===== config.mk =====
export PLATFORM = asap7
export DESIGN_NAME = instr_fetch_unit
export DESIGN_NICKNAME = d
export VERILOG_FILES = /design/src/rtl/instr_fetch_unit_pkg.sv /design/src/rtl/instr_fetch_unit_fetch_pc_reg.sv /design/src/rtl/instr_fetch_unit.sv
export SDC_FILE = /design/constraint.sdc
export NUM_CORES = 1
export LEC_CHECK = 0
export BUFFER_PORTS_ARGS = -buffer_cell BUFx2_ASAP7_75t_R
export CELL_PAD_IN_SITES_DETAIL_PLACEMENT = 1
export CELL_PAD_IN_SITES_GLOBAL_PLACEMENT = 1
export CORE_MARGIN = 2.5
export CORE_UTILIZATION = 38
export CORNER = TC
export CTS_CLUSTER_SIZE = 40
export DETAILED_ROUTE_END_ITERATION = 10
export HOLD_SLACK_MARGIN = 15.0
export PLACE_DENSITY_LB_ADDON = 0.1
export SETUP_SLACK_MARGIN = 10.0
export SYNTH_ARGS = -nofsm -noshare
export SYNTH_HDL_FRONTEND = slang
export SYNTH_SLANG_ARGS = --single-unit

===== constraint.sdc =====
# times in ps, capacitances in fF
create_clock -name clk -period 250 [get_ports clk]
set_clock_uncertainty 10 [all_clocks]
set_input_delay 50 -clock clk [delete_from_list [all_inputs] [get_ports clk]]
set_output_delay 50 -clock clk [all_outputs]
set_load 0.5 [all_outputs]

===== src/rtl/instr_fetch_unit_pkg.sv =====
// Shared definitions for the fetch stage: opcode constants, fetch FSM states
// and the default reset PC.
package instr_fetch_unit_pkg;

    localparam logic [3:0] OP_NOP = 4'b0000;
    localparam logic [3:0] OP_JAL = 4'b0111;
    localparam logic [3:0] OP_J   = 4'b1010;
    localparam logic [3:0] OP_JR  = 4'b1011;

    localparam logic [15:0] RESET_PC_DEFAULT = 16'h0000;

    typedef enum logic [1:0] {
        FETCH = 2'd0,
        WAIT  = 2'd1,
        HOLD  = 2'd2,
        DRAIN = 2'd3
    } fetch_state_e;

endpackage


===== src/rtl/instr_fetch_unit_fetch_pc_reg.sv =====
// Program counter register: async reset to RESET_PC, redirect load has
// priority over the post-capture increment; wraps modulo 2^ADDR_W.
module fetch_pc_reg #(
    parameter int                 ADDR_W   = 16,
    parameter logic [ADDR_W-1:0]  RESET_PC = '0
) (
    input  logic              clk,
    input  logic              rst_n,
    input  logic              load,
    input  logic [ADDR_W-1:0] load_pc,
    input  logic              inc,
    output logic [ADDR_W-1:0] pc
);

    always_ff @(posedge clk or negedge rst_n) begin
        if (!rst_n) begin
            pc <= RESET_PC;
        end else if (load) begin
            pc <= load_pc;
        end else if (inc) begin
            pc <= pc + ADDR_W'(1);
        end
    end

endmodule


===== src/rtl/instr_fetch_unit.sv =====
// Fetch stage: issues one imem read at a time, holds the returned instruction
// with its PC on a valid/ready handshake, and discards fetches made stale by redirects.
module instr_fetch_unit
    import instr_fetch_unit_pkg::*;
#(
    parameter int                DATA_W   = 16,
    parameter int                ADDR_W   = 16,
    parameter logic [ADDR_W-1:0] RESET_PC = ADDR_W'(RESET_PC_DEFAULT)
) (
    input  logic              clk,
    input  logic              rst_n,
    output logic              imem_req,
    output logic [ADDR_W-1:0] imem_addr,
    input  logic              imem_rvalid,
    input  logic [DATA_W-1:0] imem_rdata,
    output logic              instr_valid,
    input  logic              instr_ready,
    output logic [DATA_W-1:0] instr,
    output logic [3:0]        opcode,
    output logic [ADDR_W-1:0] pc_o,
    output logic [ADDR_W-1:0] pc_plus1_o,
    input  logic              redirect_i,
    input  logic [ADDR_W-1:0] redirect_pc_i
);

    fetch_state_e      state;
    fetch_state_e      state_nxt;
    logic              capture;
    logic [ADDR_W-1:0] pc;

    fetch_pc_reg #(
        .ADDR_W   (ADDR_W),
        .RESET_PC (RESET_PC)
    ) u_pc (
        .clk     (clk),
        .rst_n   (rst_n),
        .load    (redirect_i),
        .load_pc (redirect_pc_i),
        .inc     (capture),
        .pc      (pc)
    );

    always_ff @(posedge clk or negedge rst_n) begin
        if (!rst_n) begin
            state <= FETCH;
        end else begin
            state <= state_nxt;
        end
    end

    always_comb begin
        state_nxt = state;
        capture   = 1'b0;
        case (state)
            // A request issued in the same cycle as a redirect is still in flight.
            FETCH: state_nxt = redirect_i ? DRAIN : WAIT;
            WAIT: begin
                if (redirect_i) begin
                    state_nxt = imem_rvalid ? FETCH : DRAIN;
                end else if (imem_rvalid) begin
                    capture   = 1'b1;
                    state_nxt = HOLD;
                end
            end
            HOLD: begin
                if (redirect_i || instr_ready) begin
                    state_nxt = FETCH;
                end
            end
            // The outstanding read retiring ends the drain even if a new redirect
            // arrives with it; staying would wait for a response that never comes.
            DRAIN: begin
                if (imem_rvalid) begin
                    state_nxt = FETCH;
                end
            end
            default: state_nxt = FETCH;
        endcase
    end

    assign imem_req  = (state == FETCH) && rst_n;
    assign imem_addr = pc;
    assign opcode    = instr[DATA_W-1 -: 4];

    always_ff @(posedge clk or negedge rst_n) begin
        if (!rst_n) begin
            instr_valid <= 1'b0;
            instr       <= '0;
            pc_o        <= RESET_PC;
            pc_plus1_o  <= RESET_PC + ADDR_W'(1);
        end else begin
            if (redirect_i) begin
                instr_valid <= 1'b0;
            end else if (capture) begin
                instr_valid <= 1'b1;
            end else if (state == HOLD && instr_ready) begin
                instr_valid <= 1'b0;
            end
            if (capture) begin
                instr      <= imem_rdata;
                pc_o       <= pc;
                pc_plus1_o <= pc + ADDR_W'(1);
            end
        end
    end

endmodule


==> out/qor.csv, run 1 <==
metric,value,unit
"CP delay by family, top",simple AND/OR/NAND/NOR gates,
Final Non-Filler Cells,725,
Worst-path clk slew,22,ps
Tot GR Track Use,6.96,%
CTS Sinks,67,
Worst Slack Setup Final,-19.3,ps
crit path time final,269,ps
Port Buffers,106,
drt total wl,1630,um
WP data arrival,316,ps
flop2flop setup slack,-19,ps
Synth Area per Inst,0.143,um^2
Die Wd,16.4,um
final setup TNS,-333,ps
Critical Path RT,297,ps
Setup CP Type,flop to flop,
Seq cells post-synth,67,
total power,1.45,mW
HP Class,input port to flop,
reg2reg end,u_pc.pc[13],
first-pass GRT wire length,2320,um
worst r2r src,u_pc.pc[4],
RSZ-0062 raised after global routing,true,
GRT Residual Overflow,0,
Initial Utilization,39.5,%
Cell variety after synth,31,
DP HPWL,1070,um
Critical Path Slowest Stage Cell,OR5x2,
clock latency on the worst-skew pair,63,ps
Mapped Cells,349,
M3 wire length,764,um
share of cells above drive strength 1,52.7,%
wl on M2,566,um
clk buf depth,2,
placed cells,615,
Max VDD drop,5.77,mV
max-slew violation count,0,
Final Wtd Congestion,0.543,
Pwr per Cell Area,18700,nW/um^2
root buffer cell,BUFx4,
Hold Path Depth,3,
# setup viols final,39,
Routed M4 length,192,um
vias in the first global route,4127,
die height,16.4,um
Num CTS Buffers,9,
HP Start,redirect_pc_i[1],
Leak,65.4,nW
Yosys warning total,1,
Worst Max-Slew Pin Slew,111,ps
1st-pass router iterations,4,
crit path max fanout,7,
final count of hold timing violations,0,
FP Rows,41,
Hold Path Sink,u_pc.pc[1],
DRC,0,
Max-slew headroom,65.2,%
CTS tree,built,
Setup crit start kind,flop,
cells on worst reg2reg path,6,
total of max-cap violations,0,
CP Capture Type,flop,
Critical Path Start,u_pc.pc[4],
Layout Nets,677,
Max H-tree Level,3,
vias per cell,6.14,
area grow syn2layout,55.5,%
violated checks,setup timing,
Ports,107,
run status,finished with violations,
largest net degree at the start of global routing,68,
FMAX,3710,MHz
WL per Instance,2.24,um
Die ar.,271,um^2
post-route clock period utilization,108,%
sequential element share of the synthesized area,51.0,%
DRT iter0 DRCs,98,
Antenna Nets Post-Route,0,
Area after DPL,64.3,um^2
post-route cell area,77.4,um^2
Post-Syn Area,49.8,um^2
CP bufs+invs,2,
core area,126,um^2
routed vias,4448,
"Critical Path, Cell by Cell","OR5x2, BUFx6f, NOR3x1, BUFx3, AOI21x1, AO22x1",
CP max stage delay,75,ps
fillers,958,
# diodes,0,
area by class of cell:
class	count	area [um^2]	share of cell area (%)
sequential	67	25.4	32.8
timing repair buffer	241	21.8	28.2
multi-input combinational	184	20.2	26.1
inverter	70	3.43	4.42
tie	67	2.93	3.78
tap	82	2.39	3.09
clock buffer	14	1.28	1.66
cells by family after synthesis:
group                     synth area share (%)
xor gates and xnor gates                  1.93
and+or+nand+nor                           15.6
DFF                                       51.0
AOI/OAI and AO/OA                         20.7
other                                   0.0878
buffers and inverters                     10.7
worst reg2reg max path, delay by kind of cell (launching register included):
kind	cells	stage delay, ps
flip-flops	1	64
AND/OR/NAND/NOR	2	96
AO/OA/AOI/OAI	2	38
buffers and inverters	2	56
flip-flops by register name, indices dropped and copies added (netlist names):
register and flops:
u_pc.pc 16, state 2, pc_o 16, pc_plus1_o 16, instr_valid 1, instr 16
cell usage after synthesis:
| cell | n | area [um^2] |
|---|---|---|
| AND2x2 | 26 | 2.27 |
| AND3x1 | 7 | 0.612 |
| AND4x1 | 3 | 0.306 |
| AO21x1 | 36 | 3.15 |
| AO221x1 | 5 | 0.729 |
| AO22x1 | 7 | 0.919 |
| AO32x1 | 2 | 0.233 |
| AOI211x1 | 2 | 0.350 |
| AOI21x1 | 5 | 0.583 |
| AOI221x1 | 2 | 0.408 |
| AOI22x1 | 1 | 0.146 |
| BUFx2 | 22 | 1.60 |
| BUFx3 | 1 | 0.0875 |
| BUFx4f | 1 | 0.117 |
| BUFx6f | 3 | 0.437 |
| DFFASRHQNx1 | 67 | 25.4 |
| INVx1 | 70 | 3.06 |
| NAND2x1 | 20 | 1.75 |
| NOR2x1 | 4 | 0.350 |
| NOR3x1 | 3 | 0.481 |
| OA211x2 | 4 | 0.467 |
| OA21x2 | 21 | 2.14 |
| OA31x2 | 1 | 0.219 |
| OAI21x1 | 7 | 0.816 |
| OAI22x1 | 1 | 0.146 |
| OR2x2 | 4 | 0.350 |
| OR3x1 | 7 | 0.612 |
| OR4x1 | 8 | 0.816 |
| OR5x1 | 2 | 0.233 |
| TIEHIx1 | 1 | 0.0437 |
| XNOR2x2 | 6 | 0.962 |
how the worst max path moves through the flow:
| stage | end | slack (ps) | cells past startpoint |
|---|---|---|---|
| 2_1_floorplan | u_pc.pc[11] | -25 | 7 |
| 5_1_grt | u_pc.pc[13] | -24 | 6 |
| 6_report | u_pc.pc[13] | -19 | 6 |
| 3_5_place_dp | pc_plus1_o[10] | -18 | 4 |
| 3_3_place_gp | u_pc.pc[9] | -17 | 5 |
| 4_1_cts | u_pc.pc[12] | -14 | 5 |
timing repair:
action	in CTS	in global routing
endpoints found under the hold margin	32	10
gates resized for setup	57	49
pin swaps	15	21
setup buffers	37	18
cloned	5	2
hold buffers	36	2
setup endpoints to repair	54	79
metrics by stage:
step	worst slack, ps	hold WS, ps	utilization [%]
3_5_place_dp	-18.2	47.5	51.0
2_1_floorplan	-25.0	13.3	-
3_3_place_gp	-17.0	47.8	51.0
4_1_cts	-14.3	15.5	58.2
6_report	-19.3	19.3	61.4
5_1_grt	-23.7	15.1	61.4
cell usage in the layout (no fill, tap or decap), types with 2 or more instances in the layout:
master,Yosys,final
XNOR2x2,6,6
NOR3x1,3,2
OAI21x1,7,7
OA211x2,4,4
AND3x1,7,7
INVx1,70,53
INVx3,0,6
AO32x1,2,2
TIEHIx1,1,67
AO21x1,36,36
OA21x2,21,21
BUFx6f,3,21
BUFx2,22,134
BUFx3,1,81
NOR2x1,4,4
INVx2,0,10
OR3x1,7,6
OR2x2,4,4
AOI21x1,5,5
OR4x1,8,8
AND2x4,0,16
AOI211x1,2,2
BUFx4,0,9
AO221x1,5,5
DFFASRHQNx1,67,67
AO22x1,7,6
BUFx4f,1,2
NAND2x1,20,20
AND2x2,26,10
BUFx12f,0,7
AND4x1,3,2
AOI221x1,2,2
power by group:
group | internal [mW] | switching, mW
Sequential | 0.483 | 0.0480
Clock | 0.0842 | 0.106
Combinational | 0.414 | 0.310
per-layer routing:
metal | part of all wire, % | GRT usage (%) | up-vias
M3 | 47 | 13.8 | 292
M5 | 6.3 | 2.78 | 0
M6 | 0 | 0 | 0
M1 | - | - | 1638
M2 | 35 | 14.2 | 2436
M7 | 0 | 0 | -
M4 | 12 | 3.29 | 82
Note: power is estimated with default switching activity, not from simulation.
==> run 2: changes to the inputs <==
--- a/config.mk
+++ b/config.mk
@@ -9,13 +9,14 @@
 export CELL_PAD_IN_SITES_DETAIL_PLACEMENT = 1
 export CELL_PAD_IN_SITES_GLOBAL_PLACEMENT = 1
 export CORE_MARGIN = 2.5
-export CORE_UTILIZATION = 38
+export CORE_UTILIZATION = 45
 export CORNER = TC
 export CTS_CLUSTER_SIZE = 40
 export DETAILED_ROUTE_END_ITERATION = 10
 export HOLD_SLACK_MARGIN = 15.0
 export PLACE_DENSITY_LB_ADDON = 0.1
 export SETUP_SLACK_MARGIN = 10.0
+export SKIP_CTS_REPAIR_TIMING = 1
 export SYNTH_ARGS = -nofsm -noshare
 export SYNTH_HDL_FRONTEND = slang
 export SYNTH_SLANG_ARGS = --single-unit
==> constraint.sdc (replaced) <==
# times in ps, capacitances in fF
create_clock -name clk -period 310 [get_ports clk]
set_clock_uncertainty 10 [all_clocks]
set_input_delay 62 -clock clk [delete_from_list [all_inputs] [get_ports clk]]
set_output_delay 62 -clock clk [all_outputs]
set_load 0.5 [all_outputs]
==> run 2 against run 1 <==
The run now ends clean; via count decreased by 12%; clock-buffer cell count decreased by 1; sequential power decreased by 19%; combinational power decreased by 38%; hold slack improved by 1.2 ps; wire length decreased by 18%; critical path depth decreased by 4; first-iteration DRC count unchanged; worst setup slack improved by 43 ps; cell count decreased by 14%; non-clock buffer count decreased by 97; register-to-register slack improved by 44 ps; critical endpoint is now imem_addr[8].
==> out/qor.csv, run 2 (same netlist as run 1, synthesis figures left out) <==
metric,value,unit,change
Max-slew headroom,64.2,%,-0.97 points
first-pass GRT wire length,2000,um,-14%
total power,1.01,mW,-30%
clk buf depth,2,,unchanged
worst r2r src,u_pc.pc[4],,
GRT Residual Overflow,0,,unchanged
vias per cell,6.28,,+2.3%
top routing layer used,M5,,
largest net degree at the start of global routing,68,,unchanged
"most common cell after layout, fill and taps aside",BUFx2,,
CTS Sinks,67,,unchanged
total of max-cap violations,0,,unchanged
Setup CP Type,flop to primary output,,
post-route clock period utilization,92.4,%,
Sw Share,32.9,%,+0.84 points
Clk pwr share,12.9,%,-0.3 points
Tot GR Track Use,6.55,%,-0.41 points
drt total wl,1330,um,-18%
final setup TNS,0,ps,+333 ps
Pwr per Cell Area,15600,nW/um^2,-16%
Ports,107,,unchanged
Hold Path Depth,3,,unchanged
root buffer cell,BUFx2,,
Critical Path RT,238,ps,-59 ps
internal power,0.679,mW,-31%
Die ar.,241,um^2,-11%
# diodes,0,,unchanged
wl on M2,452,um,-20%
Layout Nets,580,,-14%
area grow syn2layout,30.2,%,
clock latency on the worst-skew pair,63,ps,about the same
max-slew violation count,0,,unchanged
DRC,0,,unchanged
Final Wtd Congestion,0.532,,-2.2%
Initial Utilization,46.3,%,+6.9 points
Max VDD drop,6.62,mV,+15%
crit path max fanout,7,,unchanged
CTS tree,built,,
final core occ,60.3,%,-1.1 points
crit path time final,287,ps,
core area,107,um^2,-15%
Max H-tree Level,3,,unchanged
Worst Max-Slew Pin Slew,115,ps,+3.10 ps
DP HPWL,1030,um,-3.8%
most frequent cells in the layout,"BUFx2, INVx1, DFFASRHQNx1, TIEHIx1, AO21x1",,
Antenna Nets Post-Route,0,,unchanged
Port Buffers,106,,unchanged
Worst-path clk slew,32,ps,+10 ps
share of cells above drive strength 1,40.4,%,-12 points
routed vias,3899,,-12%
combinational power share,44.3,%,-5.8 points
DRT iter0 DRCs,98,,unchanged
vias in the first global route,3715,,-10%
# setup viols final,0,,-100%
WL per Instance,2.15,um,-4.3%
FMAX,3490,MHz,
reg2reg end,u_pc.pc[9],,
Hold Path Sink,instr[12],,
Switching Power,0.333,mW,-28%
Num CTS Buffers,9,,unchanged
HP Class,input port to flop,,
cells on worst reg2reg path,5,,-1
M3 wire length,601,um,-21%
Leak,43.1,nW,-34%
WP data arrival,215,ps,-101 ps
Setup crit start kind,flop,,
RSZ-0062 raised after global routing,false,,
Die Wd,15.5,um,-5.6%
fillers,845,,-12%
die height,15.5,um,-5.6%
flop2flop setup slack,25,ps,+44 ps
CP Capture Type,primary output,,
final count of hold timing violations,0,,unchanged
1st-pass router iterations,3,,-1
FP Rows,38,,-7.3%
HP Start,imem_rdata[12],,
run status,completed,,
Routed M4 length,153,um,-20%
sequential power share,42.7,%,+6.0 points
-- run 2: cell count changes in the layout (fill, tap and decap cells not counted), moves of 9 or more --
cell	previous run	this run
BUFx3	81	12
BUFx6f	21	4
INVx1	53	70
AND2x2	10	26
AND2x4	16	0
INVx2	10	0
BUFx4	9	0
-- run 2: final cells by class --
class                      count  area, um^2  area share [%]
clock buffer                  13        1.05            1.62
multi-input combinational    184        19.1            29.4
tap                           76        2.22            3.42
timing repair buffer         144        11.1            17.1
sequential                    67        25.4            39.2
tie                           67        2.93            4.52
inverter                      70        3.06            4.72
-- run 2: how the worst max path moves through the flow --
stage	from	endpoint	slack [ps]
finish	u_pc.pc[8]	imem_addr[8]	23
global route	u_pc.pc[8]	imem_addr[8]	11
CTS	u_pc.pc[4]	pc_plus1_o[8]	17
detailed placement	u_pc.pc[4]	u_pc.pc[9]	23
global placement	u_pc.pc[4]	u_pc.pc[9]	29
floorplan	u_pc.pc[1]	u_pc.pc[11]	31
-- run 2: routing by layer --
layer  vias to the layer above  GRT usage, %
M2                        2137          12.7
M3                         233          12.0
M6                           0             0
M7                           -             0
M1                        1443             -
M5                           0          4.30
M4                          86          3.54
-- run 2: power groups by stage --
| stage | Clock, mW | Sequential (mW) | Combinational, mW |
|---|---|---|---|
| finish | 0.131 | 0.432 | 0.449 |
| global route | 0.141 | 0.439 | 0.485 |
| CTS | 0.133 | 0.433 | 0.456 |
| detailed placement | 0 | 0.441 | 0.453 |
| global placement | 0 | 0.439 | 0.446 |
| floorplan | 0 | 0.435 | 0.279 |
-- run 2: worst max-delay path, cell delays in order, from the launching register on --
cell         delay [ps]
DFFASRHQNx1          90
INVx1                34
BUFx2                26
-- run 2: metrics by stage --
step           setup WS (ps)  area [um^2]  cells  hold WS, ps
2_1_floorplan           30.9         52.7    415         25.3
3_3_place_gp            28.8         62.2    587         47.5
3_5_place_dp            23.3         62.2    587         48.8
4_1_cts                 17.0         63.3    600         1.26
5_1_grt                 10.6         64.8    621         15.1
6_report                23.5         64.8    621         20.5
==> run 3: changes to the inputs <==
--- a/config.mk
+++ b/config.mk
@@ -5,14 +5,14 @@
 export SDC_FILE = /design/constraint.sdc
 export NUM_CORES = 1
 export LEC_CHECK = 0
-export BUFFER_PORTS_ARGS = -buffer_cell BUFx2_ASAP7_75t_R
 export CELL_PAD_IN_SITES_DETAIL_PLACEMENT = 1
 export CELL_PAD_IN_SITES_GLOBAL_PLACEMENT = 1
 export CORE_MARGIN = 2.5
-export CORE_UTILIZATION = 45
+export CORE_UTILIZATION = 53
 export CORNER = TC
 export CTS_CLUSTER_SIZE = 40
 export DETAILED_ROUTE_END_ITERATION = 10
+export DONT_BUFFER_PORTS = 1
 export HOLD_SLACK_MARGIN = 15.0
 export PLACE_DENSITY_LB_ADDON = 0.1
 export SETUP_SLACK_MARGIN = 10.0
==> run 3 against run 2 <==
Register-to-register slack worse by 6 ps; wire length up 2.9%; worst setup slack worse by 4.3 ps; flip-flop and latch count unchanged; clock-buffer cell count unchanged; non-clock buffer count down 57; combinational power down 23%; largest power group is now registers.
==> out/qor.csv, run 3 (same netlist as run 1, synthesis figures left out) <==
metric,value,unit,change
Clk pwr share,19.1,%,+6.2 points
WP data arrival,330,ps,+116 ps
Switching Power,0.331,mW,-0.64%
post-route cell area,61.0,um^2,-5.8%
Max VDD drop,4.27,mV,-36%
HP Start,redirect_pc_i[8],,
drt total wl,1370,um,+2.9%
final setup TNS,0,ps,unchanged
DRC,0,,unchanged
vias in the first global route,3142,,-15%
CTS Sinks,67,,unchanged
cells on worst reg2reg path,5,,unchanged
combinational power share,35.7,%,-8.6 points
routed vias,3729,,-4.4%
sequential power share,45.2,%,+2.5 points
flop2flop setup slack,19,ps,-6 ps
vias per cell,6.65,,+5.9%
Hold Path Sink,u_pc.pc[8],,
Port Buffers,0,,-100%
Max-slew headroom,49.7,%,-15 points
register cell area after layout,25.4,um^2,unchanged
root buffer cell,BUFx2,,
wl on M2,427,um,-5.5%
Tot GR Track Use,6.66,%,+0.10 points
total of max-cap violations,0,,unchanged
Pwr per Cell Area,15800,nW/um^2,+1.3%
DRT iter0 DRCs,98,,unchanged
Worst-path clk slew,37,ps,+5 ps
Area after DPL,53.9,um^2,-13%
area grow syn2layout,22.5,%,
final count of hold timing violations,0,,unchanged
clock latency on the worst-skew pair,65,ps,+2 ps
Worst Max-Slew Pin Slew,161,ps,+46.4 ps
placed cells,473,,-19%
# setup viols final,0,,unchanged
core area,90.8,um^2,-15%
share of cells above drive strength 1,33.8,%,-6.6 points
Die ar.,216,um^2,-10%
WL per Instance,2.45,um,+14%
crit path time final,291,ps,+4.27 ps
DP HPWL,920,um,-11%
FP Rows,35,,-7.9%
clk buf depth,2,,unchanged
area of the multi-input gates,19.1,um^2,unchanged
reg2reg end,u_pc.pc[10],,
worst r2r src,u_pc.pc[3],,
fillers,709,,-16%
Hold Path Depth,3,,unchanged
GRT Residual Overflow,0,,unchanged
CP Capture Type,flop,,
Initial Utilization,54.8,%,+8.5 points
die height,14.7,um,-5.3%
Ports,107,,unchanged
Critical Path RT,349,ps,+111 ps
Num CTS Buffers,9,,unchanged
Final Non-Filler Cells,561,,-9.7%
# diodes,0,,unchanged
internal power,0.634,mW,-6.6%
RSZ-0062 raised after global routing,false,,
FMAX,3440,MHz,-1.5%
M3 wire length,652,um,+8.5%
Setup CP Type,flop to flop,,
most frequent cells in the layout,"BUFx2, INVx1, DFFASRHQNx1, TIEHIx1, AO21x1",,
Sw Share,34.3,%,+1.4 points
CTS tree,built,,
hold_ws,19.0,ps,-1.43 ps
Die Wd,14.7,um,-5.3%
Leak,40.3,nW,-6.5%
HP Class,input port to flop,,
Routed M4 length,195,um,+27%
crit path max fanout,9,,+2
1st-pass router iterations,4,,+1
Final Wtd Congestion,0.550,,+3.4%
"most common cell after layout, fill and taps aside",BUFx2,,
post-route clock period utilization,93.8,%,+1.4 points
Antenna Nets Post-Route,0,,unchanged
first-pass GRT wire length,1770,um,-12%
run status,completed,,
final core occ,67.2,%,+6.9 points
Setup crit start kind,flop,,
Layout Nets,523,,-9.8%
largest net degree at the start of global routing,69,,+1.5%
max-slew violation count,0,,unchanged
Max H-tree Level,3,,unchanged
-- run 3: final cells by class --
type	instances	area share [%]
Sequential cell	67	41.6
Tie cell	67	4.80
Clock inverter	3	0.502
Clock buffer	13	2.37
Tap cell	70	3.34
Timing Repair Buffer	87	11.1
Multi-Input combinational cell	184	31.2
Inverter	70	5.02
-- run 3: per-layer routing --
layer	up-vias	GRT usage [%]	part of all wire, %
M3	308	12.2	47
M1	1332	-	-
M7	-	0	0
M5	0	3.46	7.1
M6	0	0	0
M4	78	4.56	14
M2	2011	12.8	31
-- run 3: critical path: stages (launching register included) --
cell and delay, ps:
DFFASRHQNx1 69, OR5x2 77, OR4x1 53, OA21x2 33
OAI21x1 13, BUFx2 19
-- run 3: worst max-delay path by stage --
stage | from | end | slack, ps | cells past startpoint
after floorplan | u_pc.pc[1] | u_pc.pc[11] | 31 | 7
after global placement | u_pc.pc[4] | u_pc.pc[9] | 29 | 5
after detailed placement | u_pc.pc[3] | u_pc.pc[9] | 26 | 5
after CTS | u_pc.pc[3] | u_pc.pc[9] | 15 | 5
after global routing | u_pc.pc[3] | u_pc.pc[10] | 12 | 5
final | u_pc.pc[3] | u_pc.pc[10] | 19 | 5
-- run 3: power by group through the flow --
stage                     clock [mW]  combinational, mW  sequential (mW)
after floorplan                    0              0.279            0.435
after global placement             0              0.314            0.441
after detailed placement           0              0.318            0.443
after CTS                      0.186              0.321            0.434
after global routing           0.192              0.371            0.441
final                          0.185              0.344            0.436
-- run 3: stage by stage --
| step | worst slack [ps] | total power [mW] |
|---|---|---|
| 2_1_floorplan | 30.9 | 0.714 |
| 3_3_place_gp | 29.5 | 0.755 |
| 3_5_place_dp | 25.8 | 0.761 |
| 4_1_cts | 15.3 | 0.940 |
| 5_1_grt | 12.3 | 1.00 |
| 6_report | 19.2 | 0.965 |
